[config.mk]
export PLATFORM = asap7
export DESIGN_NAME = sb_rx_deframer_flat
export DESIGN_NICKNAME = d
export VERILOG_FILES = /design/src/rtl/sb_pkg.sv /design/src/rtl/sb_rx_deframer_if.sv /design/src/rtl/sb_uart_rx.sv /design/src/rtl/sb_rx_deframer.sv /design/src/flat_wrapper.sv
export SDC_FILE = /design/constraint.sdc
export NUM_CORES = 1
export LEC_CHECK = 0
export BUFFER_PORTS_ARGS = -buffer_cell BUFx2_ASAP7_75t_R
export CAP_MARGIN = 20
export CELL_PAD_IN_SITES_DETAIL_PLACEMENT = 1
export CELL_PAD_IN_SITES_GLOBAL_PLACEMENT = 2
export CORE_UTILIZATION = 44
export CORNER = TC
export DETAILED_ROUTE_END_ITERATION = 8
export HOLD_SLACK_MARGIN = 15.0
export PLACE_DENSITY_LB_ADDON = 0.25
export SLEW_MARGIN = 20
export SYNTH_ARGS = -nofsm -noshare
export SYNTH_HDL_FRONTEND = slang
export SYNTH_HIERARCHICAL = 1
export SYNTH_MINIMUM_KEEP_SIZE = 0
export SYNTH_SLANG_ARGS = --single-unit
[constraint.sdc]
# times in ps, capacitances in fF
create_clock -name sb_clk -period 2370 [get_ports sb_clk]
set_input_delay 237 -clock sb_clk [delete_from_list [all_inputs] [get_ports sb_clk]]
set_output_delay 237 -clock sb_clk [all_outputs]
set_load 0.5 [all_outputs]
[src/rtl/sb_pkg.sv]
// Shared sideband constants, byte-FSM state type and the CRC-16 (0x8005) byte update.
package sb_pkg;
    localparam logic [7:0] DLE     = 8'hFE;
    localparam logic [7:0] STX_CMD = 8'h05;
    localparam logic [7:0] STX_RSP = 8'h04;
    localparam logic [7:0] ETX     = 8'h40;

    localparam logic [2:0] ERR_FRAME = 3'd1;
    localparam logic [2:0] ERR_CLSE  = 3'd2;
    localparam logic [2:0] ERR_CRC   = 3'd3;
    localparam logic [2:0] ERR_OVF   = 3'd4;
    localparam logic [2:0] ERR_CTRL  = 3'd5;
    localparam logic [2:0] ERR_TMO   = 3'd6;

    typedef enum logic [2:0] {
        HUNT, GOT_DLE, LT_CLSE, LT_DLE, LT_ETX, AT_DATA, AT_DLE
    } byte_state_t;

    function automatic logic [15:0] crc16_byte(input logic [15:0] crc, input logic [7:0] data);
        logic [15:0] c;
        c = crc;
        for (int i = 7; i >= 0; i--) begin
            if (c[15] ^ data[i]) c = {c[14:0], 1'b0} ^ 16'h8005;
            else                 c = {c[14:0], 1'b0};
        end
        return c;
    endfunction
endpackage

[src/rtl/sb_rx_deframer_if.sv]
// Line input, enable and result bus between the sideband deframer and its logical-layer consumers.
interface sb_rx_deframer_if #(parameter int MAX_AT_BYTES = 16);
    localparam int LEN_W = $clog2(MAX_AT_BYTES + 1);

    logic                      sb_en;
    logic                      sbrx;
    logic                      lt_valid;
    logic [7:0]                lt_lse;
    logic                      at_valid;
    logic                      at_is_rsp;
    logic [LEN_W-1:0]          at_len;
    logic [8*MAX_AT_BYTES-1:0] at_data;
    logic                      err_valid;
    logic [2:0]                err_code;

    modport master (input sb_en, sbrx,
                    output lt_valid, lt_lse, at_valid, at_is_rsp, at_len, at_data, err_valid, err_code);
    modport slave  (output sb_en, sbrx,
                    input lt_valid, lt_lse, at_valid, at_is_rsp, at_len, at_data, err_valid, err_code);
endinterface

[src/rtl/sb_uart_rx.sv]
// Sideband symbol receiver: 2-flop synchroniser, start/8 data LSB-first/stop bit FSM, framing check.
module sb_uart_rx (
    input  logic       sb_clk,
    input  logic       rst,
    input  logic       sb_en,
    input  logic       sbrx,
    output logic [7:0] rx_byte,
    output logic       byte_valid,
    output logic       frame_err,
    output logic       bit_idle,
    output logic       start_edge
);
    localparam logic [1:0] B_IDLE = 2'd0;
    localparam logic [1:0] B_DATA = 2'd1;
    localparam logic [1:0] B_WAIT = 2'd2;

    logic       sync_p0, sync_p1, line_p2;
    logic [1:0] state;
    logic [3:0] cnt;
    logic [7:0] shreg;
    logic       stop_cyc;

    always_ff @(posedge sb_clk or posedge rst) begin
        if (rst) begin
            sync_p0 <= 1'b1;
            sync_p1 <= 1'b1;
            line_p2 <= 1'b1;
        end else begin
            sync_p0 <= sbrx;
            sync_p1 <= sync_p0;
            line_p2 <= sync_p1;
        end
    end

    assign bit_idle   = (state == B_IDLE);
    assign start_edge = sb_en && bit_idle && line_p2 && !sync_p1;
    assign stop_cyc   = (state == B_DATA) && (cnt == 4'd9);
    assign byte_valid = sb_en && stop_cyc && sync_p1;
    assign frame_err  = sb_en && stop_cyc && !sync_p1;
    assign rx_byte    = shreg;

    always_ff @(posedge sb_clk or posedge rst) begin
        if (rst) begin
            state <= B_IDLE;
            cnt   <= 4'd0;
        end else if (!sb_en) begin
            state <= B_IDLE;
            cnt   <= 4'd0;
        end else begin
            case (state)
                B_IDLE: if (start_edge) begin
                    state <= B_DATA;
                    cnt   <= 4'd1;
                end
                B_DATA: begin
                    cnt <= cnt + 4'd1;
                    if (cnt == 4'd9) state <= sync_p1 ? B_IDLE : B_WAIT;
                end
                // after a bad stop bit, a new start is only hunted once the line has returned high
                B_WAIT: if (sync_p1) state <= B_IDLE;
                default: state <= B_IDLE;
            endcase
        end
    end

    always_ff @(posedge sb_clk) begin
        if (state == B_DATA && cnt != 4'd9) shreg <= {sync_p1, shreg[7:1]};
    end
endmodule

[src/rtl/sb_rx_deframer.sv]
// Sideband receive deframer: strips DLE framing, checks LT CLSE and AT CRC-16, emits one-cycle results.
module sb_rx_deframer #(
    parameter int MAX_AT_BYTES = 16,
    parameter int TIMEOUT_CYC  = 64
) (
    input  logic             sb_clk,
    input  logic             rst,
    sb_rx_deframer_if.master bus
);
    import sb_pkg::*;

    localparam int LEN_W = $clog2(MAX_AT_BYTES + 1);
    localparam int IDX_W = $clog2(MAX_AT_BYTES);
    localparam int TMO_W = $clog2(TIMEOUT_CYC + 1);

    logic [7:0]                rx_byte;
    logic                      byte_valid, frame_err, bit_idle, start_edge;
    byte_state_t               state, nxt;
    logic [7:0]                lse;
    logic [15:0]               crc;
    logic [LEN_W-1:0]          n_stored;
    logic                      is_rsp;
    logic [TMO_W-1:0]          tmo_cnt;
    logic [7:0]                buf_mem [MAX_AT_BYTES];
    logic                      ev_lt, ev_at, ev_err, tmo_hit, store, at_start, lse_cap;
    logic [2:0]                err_nxt;
    logic [8*MAX_AT_BYTES-1:0] at_data_nxt;

    sb_uart_rx u_rx (
        .sb_clk     (sb_clk),
        .rst        (rst),
        .sb_en      (bus.sb_en),
        .sbrx       (bus.sbrx),
        .rx_byte    (rx_byte),
        .byte_valid (byte_valid),
        .frame_err  (frame_err),
        .bit_idle   (bit_idle),
        .start_edge (start_edge)
    );

    always_comb begin
        nxt      = state;
        ev_lt    = 1'b0;
        ev_at    = 1'b0;
        ev_err   = 1'b0;
        err_nxt  = ERR_CTRL;
        store    = 1'b0;
        at_start = 1'b0;
        lse_cap  = 1'b0;
        tmo_hit  = bus.sb_en && state != HUNT && bit_idle && !start_edge
                   && tmo_cnt == TMO_W'(TIMEOUT_CYC - 1);
        if (frame_err) begin
            ev_err  = 1'b1;
            err_nxt = ERR_FRAME;
        end else if (tmo_hit) begin
            ev_err  = 1'b1;
            err_nxt = ERR_TMO;
        end else if (byte_valid) begin
            case (state)
                HUNT:    if (rx_byte == DLE) nxt = GOT_DLE;
                // DLE is tested first: its bit 7 is set but it never starts an LT
                GOT_DLE: if (rx_byte == DLE)      nxt = GOT_DLE;
                         else if (rx_byte[7])     begin nxt = LT_CLSE; lse_cap = 1'b1; end
                         else if (rx_byte == STX_CMD || rx_byte == STX_RSP)
                                                  begin nxt = AT_DATA; at_start = 1'b1; end
                         else                     ev_err = 1'b1;
                LT_CLSE: if (rx_byte == ~lse) nxt = LT_DLE;
                         else begin ev_err = 1'b1; err_nxt = ERR_CLSE; end
                LT_DLE:  if (rx_byte == DLE) nxt = LT_ETX; else ev_err = 1'b1;
                LT_ETX:  if (rx_byte == ETX) ev_lt = 1'b1; else ev_err = 1'b1;
                AT_DATA: if (rx_byte == DLE) nxt = AT_DLE; else store = 1'b1;
                AT_DLE:  if (rx_byte == DLE) store = 1'b1;
                         else if (rx_byte == ETX) begin
                             if (n_stored < LEN_W'(2) || crc != 16'h0000) begin
                                 ev_err  = 1'b1;
                                 err_nxt = ERR_CRC;
                             end else ev_at = 1'b1;
                         end else ev_err = 1'b1;
                default: nxt = HUNT;
            endcase
            if (store) begin
                if (n_stored == LEN_W'(MAX_AT_BYTES)) begin
                    store   = 1'b0;
                    ev_err  = 1'b1;
                    err_nxt = ERR_OVF;
                end else nxt = AT_DATA;
            end
        end
        if (ev_err || ev_lt || ev_at) nxt = HUNT;
    end

    always_comb begin
        at_data_nxt = '0;
        for (int i = 0; i < MAX_AT_BYTES; i++)
            if (i < int'(n_stored) - 2) at_data_nxt[8*i +: 8] = buf_mem[i];
    end

    always_ff @(posedge sb_clk or posedge rst) begin
        if (rst) begin
            state         <= HUNT;
            crc           <= 16'hFFFF;
            n_stored      <= '0;
            is_rsp        <= 1'b0;
            tmo_cnt       <= '0;
            bus.lt_valid  <= 1'b0;
            bus.lt_lse    <= 8'h00;
            bus.at_valid  <= 1'b0;
            bus.at_is_rsp <= 1'b0;
            bus.at_len    <= '0;
            bus.at_data   <= '0;
            bus.err_valid <= 1'b0;
            bus.err_code  <= 3'd0;
        end else begin
            bus.lt_valid  <= ev_lt;
            bus.at_valid  <= ev_at;
            bus.err_valid <= ev_err;
            state         <= bus.sb_en ? nxt : HUNT;
            if (!bus.sb_en || start_edge || state == HUNT) tmo_cnt <= '0;
            else if (bit_idle)                             tmo_cnt <= tmo_cnt + TMO_W'(1);
            if (at_start) begin
                crc      <= crc16_byte(16'hFFFF, rx_byte);
                n_stored <= '0;
                is_rsp   <= (rx_byte == STX_RSP);
            end else if (store) begin
                crc      <= crc16_byte(crc, rx_byte);
                n_stored <= n_stored + LEN_W'(1);
            end
            if (ev_lt) bus.lt_lse <= lse;
            if (ev_at) begin
                bus.at_is_rsp <= is_rsp;
                bus.at_len    <= n_stored - LEN_W'(2);
                bus.at_data   <= at_data_nxt;
            end
            if (ev_err) bus.err_code <= err_nxt;
        end
    end

    always_ff @(posedge sb_clk) begin
        if (lse_cap) lse <= rx_byte;
        if (store)   buf_mem[n_stored[IDX_W-1:0]] <= rx_byte;
    end
endmodule

[src/flat_wrapper.sv]
// flat-port wrapper written by rule: the top's interface ports become plain ports
module sb_rx_deframer_flat import sb_pkg::*;
#(
    parameter int MAX_AT_BYTES = 16,
    parameter int TIMEOUT_CYC  = 64
)
  (sb_clk, rst, bus_sb_en, bus_sbrx, bus_lt_valid, bus_lt_lse, bus_at_valid, bus_at_is_rsp, bus_at_len, bus_at_data, bus_err_valid, bus_err_code);
  sb_rx_deframer_if #(.MAX_AT_BYTES(MAX_AT_BYTES)) bus_i ();
  input  logic sb_clk;
  input  logic rst;
  input wire logic [$bits(bus_i.sb_en)-1:0] bus_sb_en;
  input wire logic [$bits(bus_i.sbrx)-1:0] bus_sbrx;
  output wire logic [$bits(bus_i.lt_valid)-1:0] bus_lt_valid;
  output wire logic [$bits(bus_i.lt_lse)-1:0] bus_lt_lse;
  output wire logic [$bits(bus_i.at_valid)-1:0] bus_at_valid;
  output wire logic [$bits(bus_i.at_is_rsp)-1:0] bus_at_is_rsp;
  output wire logic [$bits(bus_i.at_len)-1:0] bus_at_len;
  output wire logic [$bits(bus_i.at_data)-1:0] bus_at_data;
  output wire logic [$bits(bus_i.err_valid)-1:0] bus_err_valid;
  output wire logic [$bits(bus_i.err_code)-1:0] bus_err_code;
  assign bus_i.sb_en = bus_sb_en;
  assign bus_i.sbrx = bus_sbrx;
  assign bus_lt_valid = bus_i.lt_valid;
  assign bus_lt_lse = bus_i.lt_lse;
  assign bus_at_valid = bus_i.at_valid;
  assign bus_at_is_rsp = bus_i.at_is_rsp;
  assign bus_at_len = bus_i.at_len;
  assign bus_at_data = bus_i.at_data;
  assign bus_err_valid = bus_i.err_valid;
  assign bus_err_code = bus_i.err_code;
  sb_rx_deframer #(.MAX_AT_BYTES(MAX_AT_BYTES), .TIMEOUT_CYC(TIMEOUT_CYC)) u_core (.sb_clk(sb_clk), .rst(rst), .bus(bus_i));
endmodule
# Word-level counts from Yosys, hierarchy flattened
# Memories as Yosys holds them, arrays and structs flattened.
# Index checks and enable logic that the tools add are counted.
[word_totals] reg_bits=205 mem_bits_rw=128 inputBits=4 output_inout_bits=148 word_cells=274 memories=1
[mem_list] name="u_core.buf_mem" depth=16 word_bits=8 rd=16 rd_ports_with_merged_regs=0 wr=1 line="sb_rx_deframer.sv:24" source="logic [7:0] buf_mem [MAX_AT_BYTES];"
[classes] addsub=5 magnitude_cmp=17 n_eq_ne=24 mux=145 bitwise_logic=31 reduce_logical=31
[op_table] operator="16-bit two-way mux" n=39
[op_table] operator="5-bit by 32-bit less-than comparator with 1-bit output (first input constant)" n=8
[op_table] operator="4-bit by 32-bit less-than comparator with 1-bit output (first input constant)" n=4
[op_table] operator="8-bit two-way mux" n=16
[op_table] operator="3-bit two-way mux" n=23
[op_table] operator="3-bit by 32-bit less-than comparator with 1-bit output (first input constant)" n=2
[op_table] operator="1-bit two-way mux" n=50
[op_table] operator="3-bit inverter" n=15
[op_table] operator="1-bit by 32-bit less-than comparator with 1-bit output (first input constant)" n=1
[op_table] operator="2-bit by 32-bit less-than comparator with 1-bit output (first input constant)" n=1
[op_table] operator="3-bit one-hot mux with 6 select lines" n=1
[op_table] operator="8-bit by 3-bit equality test with 1-bit output (second input constant)" n=2
[op_table] operator="16-bit nonzero test" n=1
[op_table] operator="3-bit != test (second input constant)" n=5
[op_table] operator="1-bit bitwise XOR" n=15
[op_table] operator="7-bit two-way mux" n=2
[op_table] operator="1-bit logical AND" n=12
[op_table] operator="2-bit two-way mux" n=5
[op_table] operator="5-bit two-way mux" n=2
[op_table] operator="3-bit equality test (second input constant)" n=3
[op_table] operator="8-bit by 7-bit equality test with 1-bit output (second input constant)" n=1
[op_table] operator="8-bit equality test" n=1
[op_table] operator="8-bit equality test (second input constant)" n=1
[op_table] operator="4-bit two-way mux" n=2
[op_table] operator="other kinds (30)" n=41

# Longest topological paths before layout
# Gate-level depths: netlist (run 1).
[depth] depth_word=43 depth_mapped=14

# Cells and area by module
# The synthesis (run 1) kept the hierarchy.
[by_module_without_submodules] mod="sb_rx_deframer" instances=1 cells_per_inst=1375 area_per_inst_um2=204.659 seq_area_each_um2=107.892
[by_module_without_submodules] mod="sb_uart_rx" instances=1 cells_per_inst=86 area_per_inst_um2=11.343 seq_area_each_um2=5.745

# Worst setup path before layout (run 1)
# OpenSTA, ideal clock, no wires.
[synth_path] path_kind="input-to-reg" start="input bus_sb_en" end="register, netlist name u_core/bus.at_data[127]" setup_ps=26.9 arrival_time_ps=510.3 setup_slack_ps=1832.8 cell_stages=11 n_path_buf=4 cell_sequence="INVx1 > OR5x1 > INVx2 > BUFx2 > AND3x2 > BUFx4f > NAND2x2 > BUFx4f > BUFx3 > OR3x1 > OAI21x1"
[synth_between] elab_cells_between_ends=14
[synth_rtl] item="start, declared" line="flat_wrapper.sv:11" source="input wire logic [$bits(bus_i.sb_en)-1:0] bus_sb_en;"
[synth_rtl] item="1-bit logical AND (2 in a row)" line="sb_uart_rx.sv:38" source="assign byte_valid = sb_en && stop_cyc && sync_p1;"
[synth_rtl] item="named net u_core.byte_valid" line="sb_rx_deframer.sv:17" source="logic byte_valid, frame_err, bit_idle, start_edge;"
[synth_rtl] item="1-bit two-way mux" line="sb_rx_deframer.sv:58" source="end else if (byte_valid) begin"
[synth_rtl] item="1-bit two-way mux" line="sb_rx_deframer.sv:55" source="end else if (tmo_hit) begin"
[synth_rtl] item="1-bit two-way mux" line="sb_rx_deframer.sv:52" source="if (frame_err) begin"
# The timed path passes the listed nets, and every way through them passes these cells.
# A chain may end at the register's enable or synchronous reset.

# Worst setup path in the final report (run 1)
[layout_path] start="input bus_sb_en" end="register, netlist name u_core/bus.at_data[32]"
[layout_between] elab_chain_len=8 elab_cells_between_ends=14
[layout_lines] item="1-bit logical AND (3 in a row)" line="sb_uart_rx.sv:36" source="assign start_edge = sb_en && bit_idle && line_p2 && !sync_p1;"
[layout_lines] item="named net u_core.start_edge" line="sb_rx_deframer.sv:17"
[layout_lines] item="1-bit logical NOT" line="sb_rx_deframer.sv:50" source="tmo_hit = bus.sb_en && state != HUNT && bit_idle && !start_edge"
[layout_lines] item="1-bit logical AND" line="sb_rx_deframer.sv:50"
[layout_lines] item="1-bit logical AND" line="sb_rx_deframer.sv:51" source="&& tmo_cnt == TMO_W'(TIMEOUT_CYC - 1);"
[layout_lines] item="1-bit two-way mux" line="sb_rx_deframer.sv:55"
[layout_lines] item="1-bit two-way mux" line="sb_rx_deframer.sv:52"
# The timed path passes the listed nets, and every way through them passes these cells.

==> results_tabular.tex, run 1 <==
\begin{tabular}{lr}
\hline
Metric & Value \\
\hline
\multicolumn{2}{l}{\textbf{Synth}} \\
\quad Number of distinct library cells after synthesis & 41 \\
\quad Area share of the leading cell type in the synthesized netlist & between 30\% and 40\% \\
\quad Cell types with the highest counts after synthesis & INVx1\_ASAP7\_75t\_R (190), DFFASRHQNx1\_ASAP7\_75t\_R (189), OR3x1\_ASAP7\_75t\_R (146) \\
\quad Async set-reset flop share out of synthesis & a little under three fifths \\
\quad Mean cell area of the mapped netlist & 0.148 sq um \\
\quad Synthesized instance count & between 1000 and 1500 \\
\quad Yosys reg bits & approximately 330 \\
\quad Dominant synthesized flop cell & DFFASRHQNx1\_ASAP7\_75t\_R \\
\quad Mapped Area & between 200 and 250 sq um \\
\quad Leading post-synthesis cells by cell area & DFFASRHQNx1\_ASAP7\_75t\_R (33\%), DFFHQNx1\_ASAP7\_75t\_R (19\%), OAI21x1\_ASAP7\_75t\_R (7.2\%), OR3x1\_ASAP7\_75t\_R (5.9\%), OA21x2\_ASAP7\_75t\_R (4.5\%) \\
\quad Total of warnings raised by yosys & 34 \\
\quad Cell type contributing the most total cell area after synthesis & DFFASRHQNx1\_ASAP7\_75t\_R \\
\quad Share of synthesized area occupied by flip-flops and latches & a little over half \\
\quad Dominant cell by count in the synthesized netlist & INVx1\_ASAP7\_75t\_R \\
\multicolumn{2}{l}{\textbf{Clock tree}} \\
\quad CTS clk-pin slew, worst paths & $\sim$18 ps \\
\quad Clock root buffer & BUFx8\_ASAP7\_75t\_R \\
\quad Max Root-Sink Buffers & 3 \\
\quad Clock latency at the later pin of the worst-skew pair & 92 ps \\
\quad CTS tree & done \\
\quad CTS HTree Levels & 1 \\
\quad Buffer count from post-CTS setup fixing & 0 \\
\quad Number of sinks driven by the clock tree & between 300 and 400 \\
\quad CTS Hold Buffers Added & 0 \\
\quad Post-CTS Resized & 0 \\
\quad Number of CTS-inserted buffers & 19 \\
\multicolumn{2}{l}{\textbf{STA}} \\
\quad Setup repair after global routing missed its margin & no \\
\quad Final critical-path required period & roughly 700 ps \\
\quad Relative max-transition margin & a little under a quarter \\
\quad Setup ws final & about 1700 ps \\
\quad Setup violators final & 0 \\
\quad Final worst hold slack & about 46 ps \\
\quad Post-route setup TNS & 0 ps \\
\quad Fin. max-slew vios & 0 \\
\quad Max Fclk & approximately 1.5 GHz \\
\quad Transition time at the pin with the least slew margin & about 250 ps \\
\quad Final Hold Viols & 0 \\
\quad Part of the cycle the worst path needs & between 20 and 30\% \\
\quad Fin Clk Skew & approximately 10 ps \\
\multicolumn{2}{l}{\textbf{Setup path}} \\
\quad Highest-delay cell along the critical path & BUFx3\_ASAP7\_75t\_R \\
\quad Maximum fanout encountered on the critical timing path & 84 \\
\quad Category of cells accounting for the largest share of critical-path delay & simple AND/OR/NAND/NOR gates \\
\quad Kind of start point of the critical path & input port \\
\quad Most frequent CP cell & OR3x1\_ASAP7\_75t\_R \\
\quad Required time at the endpoint of the critical path & between 2000 and 2500 ps \\
\quad Type of element capturing the critical path & register \\
\quad Cells along the critical path & BUFx2 > AND5x1 > OR5x1 > OR3x1 > AND3x2 > NAND2x2 > BUFx3 > OR3x1 > OAI21x1 \\
\quad Critical setup path kind & in -> reg \\
\quad Critical path's largest stage delay & about 120 ps \\
\quad Number of buffer and inverter stages on the critical path & 2 \\
\quad Arrival time worst endpoint & around 760 ps \\
\multicolumn{2}{l}{\textbf{Outcome}} \\
\quad Outcome & finished, final reports clean \\
\multicolumn{2}{l}{\textbf{Run}} \\
\quad Total of max-cap violations & 0 \\
\multicolumn{2}{l}{\textbf{Route}} \\
\quad DRC & 0 \\
\quad Mean number of vias per cell & 7.15 \\
\quad Final routed wire length divided by cell count & $\sim$2.4 microns \\
\quad Drt first-iter violations & roughly 380 \\
\quad Wire length after detailed routing & $\sim$4.6 mm \\
\quad Number of iterations in the first detailed-routing pass & 3 \\
\quad Count of nets left with antenna violations after detail routing & 0 \\
\quad Detailed-route via count & approximately 14000 \\
\multicolumn{2}{l}{\textbf{Floorplanning}} \\
\quad Die H & between 20 and 25 microns \\
\quad Area enclosed by the die boundary & 584 sq um \\
\quad Starting utilization of the core area & around 45\% \\
\quad Area of the core region & roughly 480 sq um \\
\quad Placement Rows & 81 \\
\quad Top-Level Pins & around 150 \\
\quad Horizontal die dimension & around 24 microns \\
\multicolumn{2}{l}{\textbf{GRT}} \\
\quad Remaining global-route overflow & 0 \\
\quad Wire length of the first global-routing pass & 7.12 mm \\
\quad Maximum number of pins on one net before global-route repair & $\sim$130 \\
\quad Vias in the first global route & $\sim$13000 \\
\quad GR Util All Layers & under 10\% \\
\multicolumn{2}{l}{\textbf{Final layout}} \\
\quad Antenna cells & 0 \\
\quad Fraction of final layout cells sized beyond drive strength 1 & 21.9\% \\
\quad Number of nets in the finished design & 1739 \\
\quad Final cell count without fillers & $\sim$1900 \\
\quad Area Overhead vs Synth & 11.0\% \\
\multicolumn{2}{l}{\textbf{Placed design}} \\
\quad Count of buffers from port buffering & between 150 and 200 \\
\quad Hpwl dp & a little over 3 mm \\
\quad Worst Setup Slack post-DPL & $\sim$1600 ps \\
\quad Count of placed standard cells including taps & roughly 1900 \\
\quad Final weighted congestion in routability-driven placement & 0.539 \\
\multicolumn{2}{l}{\textbf{Power and ir drop}} \\
\quad IR drop worst, VDD & 850 uV \\
\quad Leakage power summed over all cells & 219 nW \\
\quad Sum of internal, switching and leakage power & around 0.32 mW \\
\quad Power density cells & 1340 nW/um\^{}2 \\
\multicolumn{2}{l}{\textbf{Min path}} \\
\quad Path category of the worst min-delay check & reg -> reg \\
\hline
\end{tabular}
==> power by group <==
part / switching [mW] / internal (mW)
clock network: 0.0589 / 0.0718
logic: 0.0240 / 0.0163
registers: 0.000549 / 0.149
total: 0.0835 / 0.237
==> final cells by class <==
type	count	area, sq um
repair buffers	164	12.4
inverters	192	8.47
clock inverters	4	0.408
well taps	162	4.72
clock buffers	30	7.99
fillers	3147	243
flip-flops and latches	333	114
tie cells	189	8.27
multi-input cells	836	84.0
==> placed cells by master (no fill, tap or decap), types with 4 or more instances in the layout <==
cell type                instances
AND5x1_ASAP7_75t_R               6
DFFHQNx1_ASAP7_75t_R           144
NAND2x1_ASAP7_75t_R             96
OR4x1_ASAP7_75t_R                9
XNOR2x2_ASAP7_75t_R             29
AND3x1_ASAP7_75t_R              32
AND4x1_ASAP7_75t_R              18
XOR2x2_ASAP7_75t_R              10
BUFx16f_ASAP7_75t_R             16
AO21x1_ASAP7_75t_R             106
INVx1_ASAP7_75t_R              189
DFFASRHQNx1_ASAP7_75t_R        189
BUFx10_ASAP7_75t_R               4
AND2x2_ASAP7_75t_R              28
OA21x2_ASAP7_75t_R              96
OR3x1_ASAP7_75t_R              146
BUFx8_ASAP7_75t_R                7
TIEHIx1_ASAP7_75t_R            189
OR2x2_ASAP7_75t_R                7
NOR2x1_ASAP7_75t_R              82
AOI22x1_ASAP7_75t_R              5
BUFx3_ASAP7_75t_R               10
BUFx2_ASAP7_75t_R              153
OAI21x1_ASAP7_75t_R            133
OR5x1_ASAP7_75t_R                6
OAI22x1_ASAP7_75t_R              5
==> stage by stage <==
stage	area, sq um	utilization, %
2_1_floorplan	224	-
3_3_place_gp	231	47.9
3_5_place_dp	231	47.9
4_1_cts	240	49.6
5_1_grt	240	49.7
6_report	240	49.7
==> cells by family (layout without fill, tap and decap cells) <==
group / Yosys count / after routing / synth area share (%)
compound gates: 355 / 355 / 17.3
other cells: 2 / 189 / 0.0405
buf+inv: 290 / 390 / 8.48
flops: 333 / 333 / 52.6
simple gates: 441 / 441 / 18.6
xor+xnor: 40 / 40 / 2.98
==> routing by layer <==
| layer | vias to the layer above | wire length (microns) | track usage (%) | part of all wire, % |
|---|---|---|---|---|
| M2 | 7860 | 1870 | 22.4 | 40 |
| M7 | - | 0 | 0 | 0 |
| M1 | 5110 | - | - | - |
| M3 | 576 | 2360 | 20.1 | 51 |
| M6 | 0 | 0 | 0 | 0 |
| M5 | 3 | 108 | 1.48 | 2.3 |
| M4 | 115 | 273 | 1.64 | 5.9 |
==> registers in the layout, summed over array words and instances, names as in the netlist, 5 cells and up <==
register and cells:
u_core/buf_mem 128, u_core/bus.at_data 128, u_core/bus.at_len 5, u_core/bus.lt_lse 8, u_core/crc 16, u_core/lse 8
u_core/n_stored 5, u_core/tmo_cnt 7, u_core/u_rx/rx_byte 8
==> path summary, 6_finish.rpt <==
check | from | end | slack [ps] | depth (start not counted)
hold / removal | u_core/u_rx/sync_p0 | u_core/u_rx/sync_p1 | 46 | 1
min in group asynchronous | rst | u_core/u_rx/cnt[3] | 165 | 2
hold reg to reg | u_core/u_rx/sync_p0 | u_core/u_rx/sync_p1 | 46 | 1
max in group asynchronous | rst | u_core/crc[10] | 2020 | 3
setup / recovery | bus_sb_en | u_core/bus.at_data[32] | 1682 | 9
setup reg to reg | u_core/u_rx/cnt[1] | u_core/bus.at_data[49] | 1719 | 9
(Power assumes the default switching activity.)
==> inputs of run 2 (changes only) <==
--- a/config.mk
+++ b/config.mk
@@ -5,11 +5,12 @@
 export SDC_FILE = /design/constraint.sdc
 export NUM_CORES = 1
 export LEC_CHECK = 0
+export ABC_AREA = 1
 export BUFFER_PORTS_ARGS = -buffer_cell BUFx2_ASAP7_75t_R
 export CAP_MARGIN = 20
 export CELL_PAD_IN_SITES_DETAIL_PLACEMENT = 1
 export CELL_PAD_IN_SITES_GLOBAL_PLACEMENT = 2
-export CORE_UTILIZATION = 44
+export CORE_UTILIZATION = 37
 export CORNER = TC
 export DETAILED_ROUTE_END_ITERATION = 8
 export HOLD_SLACK_MARGIN = 15.0
==> constraint.sdc (replaced) <==
# times in ps, capacitances in fF
create_clock -name sb_clk -period 620 [get_ports sb_clk]
set_input_delay 62 -clock sb_clk [delete_from_list [all_inputs] [get_ports sb_clk]]
set_output_delay 62 -clock sb_clk [all_outputs]
set_load 0.5 [all_outputs]
==> run 2 against run 1 <==
  * Utilization is 7.7 points lower
  * Sequential cell count unchanged
  * Synthesized area grew 13%
  * Count of clock-buffer cells in the layout shrank 2
  * Worst hold slack got worse by 22 ps
  * Non-clock buffer count grew 36
  * Register-to-register slack worse by 1600 ps
  * Clock skew grew 0.17 ps
  * Critical path type is now reg -> reg
  * Largest cell class unchanged
==> results_tabular.tex, run 2 <==
\begin{tabular}{lr}
\hline
Metric & Value \\
\hline
\multicolumn{2}{l}{\textbf{Outcome}} \\
\quad Outcome & finished, final reports clean \\
\multicolumn{2}{l}{\textbf{Clock tree}} \\
\quad CTS tree & done \\
\quad Number of CTS-inserted buffers & 20 \\
\quad Buffer count from post-CTS setup fixing & 0 \\
\quad Clock root buffer & BUFx8\_ASAP7\_75t\_R \\
\quad CTS HTree Levels & 1 \\
\quad Post-CTS Resized & 0 \\
\quad CTS clk-pin slew, worst paths & between 15 and 20 ps \\
\quad Number of sinks driven by the clock tree & between 300 and 400 \\
\quad CTS Hold Buffers Added & 5 \\
\quad Clock latency at the later pin of the worst-skew pair & about 93 ps \\
\quad Max Root-Sink Buffers & 3 \\
\multicolumn{2}{l}{\textbf{Synth}} \\
\quad Cell types with the highest counts after synthesis & INVx1\_ASAP7\_75t\_R (278), DFFASRHQNx1\_ASAP7\_75t\_R (189), AO21x1\_ASAP7\_75t\_R (174) \\
\quad Xor-xnor portion of the synthesized cell area & roughly 2.1\% \\
\quad Cell type contributing the most total cell area after synthesis & DFFASRHQNx1\_ASAP7\_75t\_R \\
\quad Async set-reset flop share out of synthesis & between 50\% and 60\% \\
\quad Mapped Area & around 240 sq um \\
\quad Yosys reg bits & around 330 \\
\quad Arithmetic-cell share of the synthesized area counting full adders, half adders and majority gates & 0\% \\
\quad Share of synthesized area occupied by flip-flops and latches & 46.7\% \\
\quad Dominant cell by count in the synthesized netlist & INVx1\_ASAP7\_75t\_R \\
\quad Leading post-synthesis cells by cell area & DFFASRHQNx1\_ASAP7\_75t\_R (29\%), DFFHQNx1\_ASAP7\_75t\_R (17\%), OAI21x1\_ASAP7\_75t\_R (7.7\%), AO21x1\_ASAP7\_75t\_R (6.3\%), AND3x1\_ASAP7\_75t\_R (5.8\%) \\
\quad Synthesized instance count & between 1500 and 2000 \\
\quad Simple-gate share of the synthesized area & between 20 and 25\% \\
\quad Number of distinct library cells after synthesis & 37 \\
\quad Area share of the leading cell type in the synthesized netlist & 29.5\% \\
\quad Total of warnings raised by yosys & 34 \\
\quad Mean cell area of the mapped netlist & between 0.1 and 0.15 sq um \\
\quad Share of the synthesized area in compound gates (AO/OA/AOI/OAI) & roughly 17\% \\
\quad Dominant synthesized flop cell & DFFASRHQNx1\_ASAP7\_75t\_R \\
\quad Main combinational cell family by area after synthesis & simple AND/OR/NAND/NOR gates \\
\multicolumn{2}{l}{\textbf{Final layout}} \\
\quad Area Overhead vs Synth & 12.1\% \\
\quad Most common cell after layout, fill and taps aside & INVx1\_ASAP7\_75t\_R \\
\quad Final design utilization & 42.0\% \\
\quad Highest-count cells in the layout ignoring fill and taps & INVx1\_ASAP7\_75t\_R (276), DFFASRHQNx1\_ASAP7\_75t\_R (189), TIEHIx1\_ASAP7\_75t\_R (189) \\
\quad Fraction of final layout cells sized beyond drive strength 1 & a little under a fifth \\
\quad Number of nets in the finished design & about 2100 \\
\quad Number of fill cells & 4057 \\
\quad Antenna cells & 0 \\
\multicolumn{2}{l}{\textbf{GRT}} \\
\quad Wire length of the first global-routing pass & approximately 8.8 mm \\
\quad Vias in the first global route & 15402 \\
\quad GR Util All Layers & 8.91\% \\
\quad Remaining global-route overflow & 0 \\
\quad Maximum number of pins on one net before global-route repair & 130 \\
\multicolumn{2}{l}{\textbf{Run}} \\
\quad Total of max-cap violations & 0 \\
\multicolumn{2}{l}{\textbf{STA}} \\
\quad Transition time at the pin with the least slew margin & around 230 ps \\
\quad Setup repair after global routing missed its margin & no \\
\quad Part of the cycle the worst path needs & 86.1\% \\
\quad Fin Clk Skew & 10.7 ps \\
\quad Final critical-path required period & 534 ps \\
\quad Relative max-transition margin & between 20\% and 30\% \\
\quad Setup violators final & 0 \\
\quad Post-route setup TNS & 0 ps \\
\quad Fin. max-slew vios & 0 \\
\quad Max Fclk & between 1.5 and 2 GHz \\
\quad Final Hold Viols & 0 \\
\multicolumn{2}{l}{\textbf{Setup path}} \\
\quad Arrival time worst endpoint & about 610 ps \\
\quad RR Endpoint & u\_core/buf\_mem[12][2] \\
\quad Source of the worst register-to-register timing path & u\_core/u\_rx/cnt[0] \\
\quad Worst Reg-to-Reg Cells & 11 \\
\quad Maximum fanout encountered on the critical timing path & 24 \\
\quad Critical Path Source & u\_core/u\_rx/cnt[0] \\
\quad Critical setup path kind & reg -> reg \\
\quad Worst reg2reg setup slack & approximately 86 ps \\
\quad Type of element capturing the critical path & register \\
\quad Kind of start point of the critical path & register \\
\quad Required time at the endpoint of the critical path & a little under 700 ps \\
\multicolumn{2}{l}{\textbf{Floorplanning}} \\
\quad Area enclosed by the die boundary & approximately 760 sq um \\
\quad Placement Rows & 94 \\
\quad Starting utilization of the core area & about 37\% \\
\quad Area of the core region & roughly 650 sq um \\
\quad Die H & roughly 28 microns \\
\quad Horizontal die dimension & about 28 microns \\
\quad Top-Level Pins & approximately 150 \\
\multicolumn{2}{l}{\textbf{Route}} \\
\quad Count of nets left with antenna violations after detail routing & 0 \\
\quad Number of iterations in the first detailed-routing pass & 3 \\
\quad Final routed wire length divided by cell count & between 2 and 2.5 microns \\
\quad Detailed-route via count & 16366 \\
\quad DRC & 0 \\
\quad Drt first-iter violations & 329 \\
\quad Mean number of vias per cell & a little over 7 \\
\quad Wire length after detailed routing & $\sim$5.7 mm \\
\multicolumn{2}{l}{\textbf{Placed design}} \\
\quad Final weighted congestion in routability-driven placement & between 0.5 and 0.6 \\
\quad Hpwl dp & around 4.0 mm \\
\quad Count of buffers from port buffering & roughly 150 \\
\multicolumn{2}{l}{\textbf{Min path}} \\
\quad Path category of the worst min-delay check & in -> reg \\
\quad Worst Hold Path EP & u\_core/state[0] \\
\quad Worst min-delay path startpoint & bus\_sb\_en \\
\quad Hold path depth & 4 \\
\multicolumn{2}{l}{\textbf{Power and ir drop}} \\
\quad IR drop worst, VDD & 1950 uV \\
\quad Sum of internal, switching and leakage power & about 1.2 mW \\
\quad Power density cells & between 4000 and 5000 nW/um\^{}2 \\
\quad Leakage power summed over all cells & $\sim$240 nW \\
\hline
\end{tabular}
-- run 2: cell types whose count changed after synthesis, sizes merged, moves of 20 or more --
cell	before	now
OR3	146	6
AND3	34	162
INV	192	283
OR4	9	97
OA21	96	18
AO21	106	174
AOI21	3	44
NOR2	82	120
AND2	30	62
NAND3	1	31
OAI21	133	161
BUF	98	118
-- run 2: cells by family after synthesis --
logic type / after synthesis
xor+xnor: 32
other cells: 2
compound gates: 406
simple gates: 602
flops: 333
buf+inv: 401
-- run 2: worst max-delay path by stage --
stage,to,slack (ps),depth (start not counted)
global route,u_core/buf_mem[12][2],65,11
global placement,u_core/buf_mem[12][0],101,11
CTS,u_core/bus.at_data[33],97,10
floorplan,u_core/buf_mem[9][5],191,12
detailed placement,u_core/buf_mem[12][2],91,11
finish,u_core/buf_mem[12][2],86,11
-- run 2: report_power, final --
part,switching [mW],internal (mW)
clock network,0.233,0.258
registers,0.00310,0.491
logic,0.159,0.0812
-- run 2: layer usage --
metal  global-route usage, %  part of all wire [%]  vias to the layer above  wire [microns]
M1                         -                     -                     6164               -
M3                      18.4                    50                      592            2830
M5                      1.31                   2.0                        0             117
M7                         0                     0                        -               0
M2                      22.2                    43                     9484            2470
M6                         0                     0                        0               0
M4                      1.33                   5.3                      126             301
-- run 2: area by class of cell --
| class | instances | area [sq um] | area share [%] |
|---|---|---|---|
| Clock buffer | 28 | 7.48 | 2.74 |
| Clock inverter | 7 | 0.627 | 0.230 |
| Inverter | 283 | 12.6 | 4.62 |
| Multi-Input combinational cell | 1040 | 107 | 39.4 |
| Sequential cell | 333 | 114 | 41.7 |
| Tap cell | 236 | 6.88 | 2.52 |
| Tie cell | 189 | 8.27 | 3.03 |
| Timing Repair Buffer | 200 | 15.8 | 5.81 |
-- run 2: worst max-delay path, stage by stage (launching register included) --
cell	delay (ps)
DFFASRHQNx1_ASAP7_75t_R	84
INVx4_ASAP7_75t_R	16
NAND2x2_ASAP7_75t_R	15
NOR2x2_ASAP7_75t_R	36
AND3x1_ASAP7_75t_R	39
INVx1_ASAP7_75t_R	37
AOI21x1_ASAP7_75t_R	37
NAND3x2_ASAP7_75t_R	53
NOR2x2_ASAP7_75t_R	44
NAND2x2_ASAP7_75t_R	77
OAI21x1_ASAP7_75t_R	32
NAND2x2_ASAP7_75t_R	19
-- run 2: stage by stage --
step	hold slack (ps)	cells	setup slack (ps)	cell area, sq um
2_1_floorplan	46.6	1963	191	251
3_3_place_gp	47.4	2273	101	264
3_5_place_dp	48.2	2273	90.7	264
4_1_cts	15.1	2313	96.9	272
5_1_grt	21.0	2316	64.8	273
6_report	24.3	2316	86.3	273
==> inputs of run 3 (changes only) <==
--- a/config.mk
+++ b/config.mk
@@ -14,7 +14,8 @@
 export CORNER = TC
 export DETAILED_ROUTE_END_ITERATION = 8
 export HOLD_SLACK_MARGIN = 15.0
-export PLACE_DENSITY_LB_ADDON = 0.25
+export PLACE_DENSITY = 0.8
+export REMOVE_ABC_BUFFERS = 1
 export SLEW_MARGIN = 20
 export SYNTH_ARGS = -nofsm -noshare
 export SYNTH_HDL_FRONTEND = slang
==> run 3 against run 2 <==
  * Sequential share of layout area barely moved
  * Design area about the same
  * Register-to-register slack got worse by 27 ps
  * Wire length is 4.0% lower
  * Maximum frequency down 4.8%
  * First-iteration DRC count is 3.0% higher
  * Worst hold slack lost 3.3 ps
==> results_tabular.tex, run 3 (same netlist as run 2, synthesis figures left out) <==
\begin{tabular}{lr}
\hline
Metric & Value \\
\hline
\multicolumn{2}{l}{\textbf{Outcome}} \\
\quad Outcome & finished, final reports clean \\
\multicolumn{2}{l}{\textbf{GRT}} \\
\quad Vias in the first global route & between 15000 and 20000 \\
\quad Remaining global-route overflow & 0 \\
\quad Maximum number of pins on one net before global-route repair & 130 \\
\quad Wire length of the first global-routing pass & between 8 and 9 mm \\
\quad GR Util All Layers & roughly 8.5\% \\
\multicolumn{2}{l}{\textbf{Placed design}} \\
\quad Final weighted congestion in routability-driven placement & 0.570 \\
\quad Hpwl dp & around 4 mm \\
\quad Count of buffers from port buffering & roughly 150 \\
\quad Worst Setup Slack post-DPL & between 50 and 60 ps \\
\quad Count of placed standard cells including taps & between 2000 and 2500 \\
\multicolumn{2}{l}{\textbf{Setup path}} \\
\quad Highest-delay cell along the critical path & DFFASRHQNx1\_ASAP7\_75t\_R \\
\quad Worst Reg-to-Reg Cells & 11 \\
\quad Arrival time worst endpoint & roughly 630 ps \\
\quad Cells along the critical path & INVx4 > NAND2x2 > NOR2x2 > AND3x1 > INVx1 > AOI21x1 > NAND3x2 > BUFx3 > NOR2x1 > AND2x4 > OAI21x1 \\
\quad Worst reg2reg setup slack & 60 ps \\
\quad Critical path's largest stage delay & between 80 and 90 ps \\
\quad RR Endpoint & u\_core/buf\_mem[6][7] \\
\quad Kind of start point of the critical path & register \\
\quad Source of the worst register-to-register timing path & u\_core/u\_rx/cnt[0] \\
\quad Type of element capturing the critical path & register \\
\quad Required time at the endpoint of the critical path & between 600 and 700 ps \\
\quad Maximum fanout encountered on the critical timing path & approximately 60 \\
\quad Critical setup path kind & reg -> reg \\
\multicolumn{2}{l}{\textbf{Floorplanning}} \\
\quad Starting utilization of the core area & a little under two fifths \\
\quad Die H & 27.6 microns \\
\quad Area of the core region & $\sim$650 sq um \\
\quad Placement Rows & between 90 and 100 \\
\quad Top-Level Pins & roughly 150 \\
\quad Area enclosed by the die boundary & 764 sq um \\
\quad Horizontal die dimension & between 20 and 30 microns \\
\multicolumn{2}{l}{\textbf{Route}} \\
\quad Final routed wire length divided by cell count & around 2.4 microns \\
\quad Mean number of vias per cell & about 7 \\
\quad Detailed-route via count & around 16000 \\
\quad Count of nets left with antenna violations after detail routing & 0 \\
\quad DRC & 0 \\
\quad Number of iterations in the first detailed-routing pass & 4 \\
\quad Drt first-iter violations & around 340 \\
\quad Wire length after detailed routing & 5.49 mm \\
\multicolumn{2}{l}{\textbf{Run}} \\
\quad Total of max-cap violations & 0 \\
\multicolumn{2}{l}{\textbf{Clock tree}} \\
\quad CTS HTree Levels & 1 \\
\quad Number of CTS-inserted buffers & 20 \\
\quad Clock root buffer & BUFx8\_ASAP7\_75t\_R \\
\quad CTS tree & done \\
\quad Post-CTS Resized & 0 \\
\quad Clock latency at the later pin of the worst-skew pair & between 90 and 100 ps \\
\quad Number of sinks driven by the clock tree & 333 \\
\quad Max Root-Sink Buffers & 3 \\
\quad CTS clk-pin slew, worst paths & 17 ps \\
\multicolumn{2}{l}{\textbf{Final layout}} \\
\quad Number of nets in the finished design & about 2100 \\
\quad Final cell count without fillers & roughly 2300 \\
\quad Most common cell after layout, fill and taps aside & INVx1\_ASAP7\_75t\_R \\
\quad Antenna cells & 0 \\
\quad Area Overhead vs Synth & 12.1\% \\
\quad Highest-count cells in the layout ignoring fill and taps & INVx1\_ASAP7\_75t\_R (276), DFFASRHQNx1\_ASAP7\_75t\_R (189), TIEHIx1\_ASAP7\_75t\_R (189) \\
\quad Fraction of final layout cells sized beyond drive strength 1 & 18.7\% \\
\multicolumn{2}{l}{\textbf{Power and ir drop}} \\
\quad Sum of internal, switching and leakage power & about 1.2 mW \\
\quad Power share of the sequential group & between 40\% and 50\% \\
\quad Power Internal & just over 0.8 mW \\
\quad Logic pwr share & 19.3\% \\
\quad NetSw & 0.384 mW \\
\quad Power density cells & between 4000 and 5000 nW/um\^{}2 \\
\quad IR drop worst, VDD & $\sim$2500 uV \\
\quad Clock share of power & about two fifths \\
\quad Leakage power summed over all cells & $\sim$240 nW \\
\quad Switching share of total power & around a third \\
\multicolumn{2}{l}{\textbf{STA}} \\
\quad Part of the cycle the worst path needs & between 90\% and 100\% \\
\quad Setup repair after global routing missed its margin & no \\
\quad Transition time at the pin with the least slew margin & around 210 ps \\
\quad Relative max-transition margin & between 30\% and 40\% \\
\quad Max Fclk & 1.78 GHz \\
\quad Setup ws final & 59.5 ps \\
\quad Final critical-path required period & 560 ps \\
\quad Final Hold Viols & 0 \\
\quad Setup violators final & 0 \\
\quad Fin. max-slew vios & 0 \\
\quad Post-route setup TNS & 0 ps \\
\quad Fin Clk Skew & 12.0 ps \\
\multicolumn{2}{l}{\textbf{Min path}} \\
\quad Path category of the worst min-delay check & in -> async \\
\hline
\end{tabular}
==> run 3: worst max-delay path by stage <==
stage / start / to / slack (ps) / cells past startpoint
2_1_floorplan: u_core/n_stored[4] / u_core/state[0] / -532 / 7
3_3_place_gp: bus_sb_en / u_core/n_stored[3] / 67 / 11
3_5_place_dp: bus_sb_en / u_core/n_stored[3] / 57 / 11
4_1_cts: u_core/u_rx/cnt[0] / u_core/n_stored[3] / 69 / 11
5_1_grt: u_core/u_rx/state[1] / u_core/n_stored[3] / 36 / 13
6_report: u_core/u_rx/cnt[0] / u_core/buf_mem[6][7] / 60 / 11
==> run 3: layout make-up <==
type	instances	area (sq um)
Multi-Input combinational cell	1040	107
Inverter	283	12.6
Clock buffer	29	7.51
Sequential cell	333	114
Tap cell	236	6.88
Tie cell	189	8.27
Timing Repair Buffer	194	15.7
Fill cell	4017	377
Clock inverter	6	0.729
==> run 3: repair_timing <==
action,CTS,global route
setup buffers,0,0
hold buffers,6,0
hold endpoints to repair,32,0
==> run 3: per-stage QoR <==
step	cell area, sq um	hold slack, ps	utilization [%]
after floorplan	242	46.6	-
after global placement	263	48.4	40.5
after detailed placement	263	48.4	40.5
after CTS	272	15.3	41.8
after global routing	273	15.3	42.0
final	273	21.0	42.0
==> run 3: critical path, delay by kind of cell, from the launching register on <==
kind,cells,cell delay (ps)
flip-flops,1,85
AO/OA/AOI/OAI,2,51
AND/OR/NAND/NOR,6,235
buffers and inverters,3,121
==> run 3: power by group through the flow <==
stage | sequential [mW] | combinational (mW) | clock, mW
after detailed placement | 0.509 | 0.232 | 0
after global routing | 0.493 | 0.245 | 0.510
final | 0.495 | 0.235 | 0.486
after floorplan | 0.509 | 0.181 | 0
after global placement | 0.509 | 0.229 | 0
after CTS | 0.495 | 0.233 | 0.494
==> run 3: metal layers <==
| layer | global-route usage, % | vias to the layer above | wire length, microns |
|---|---|---|---|
| M2 | 20.1 | 9250 | 2210 |
| M3 | 18.1 | 638 | 2780 |
| M4 | 1.53 | 123 | 371 |
| M7 | 0 | - | 0 |
| M1 | - | 6152 | - |
| M6 | 0 | 0 | 0 |
| M5 | 1.42 | 0 | 131 |
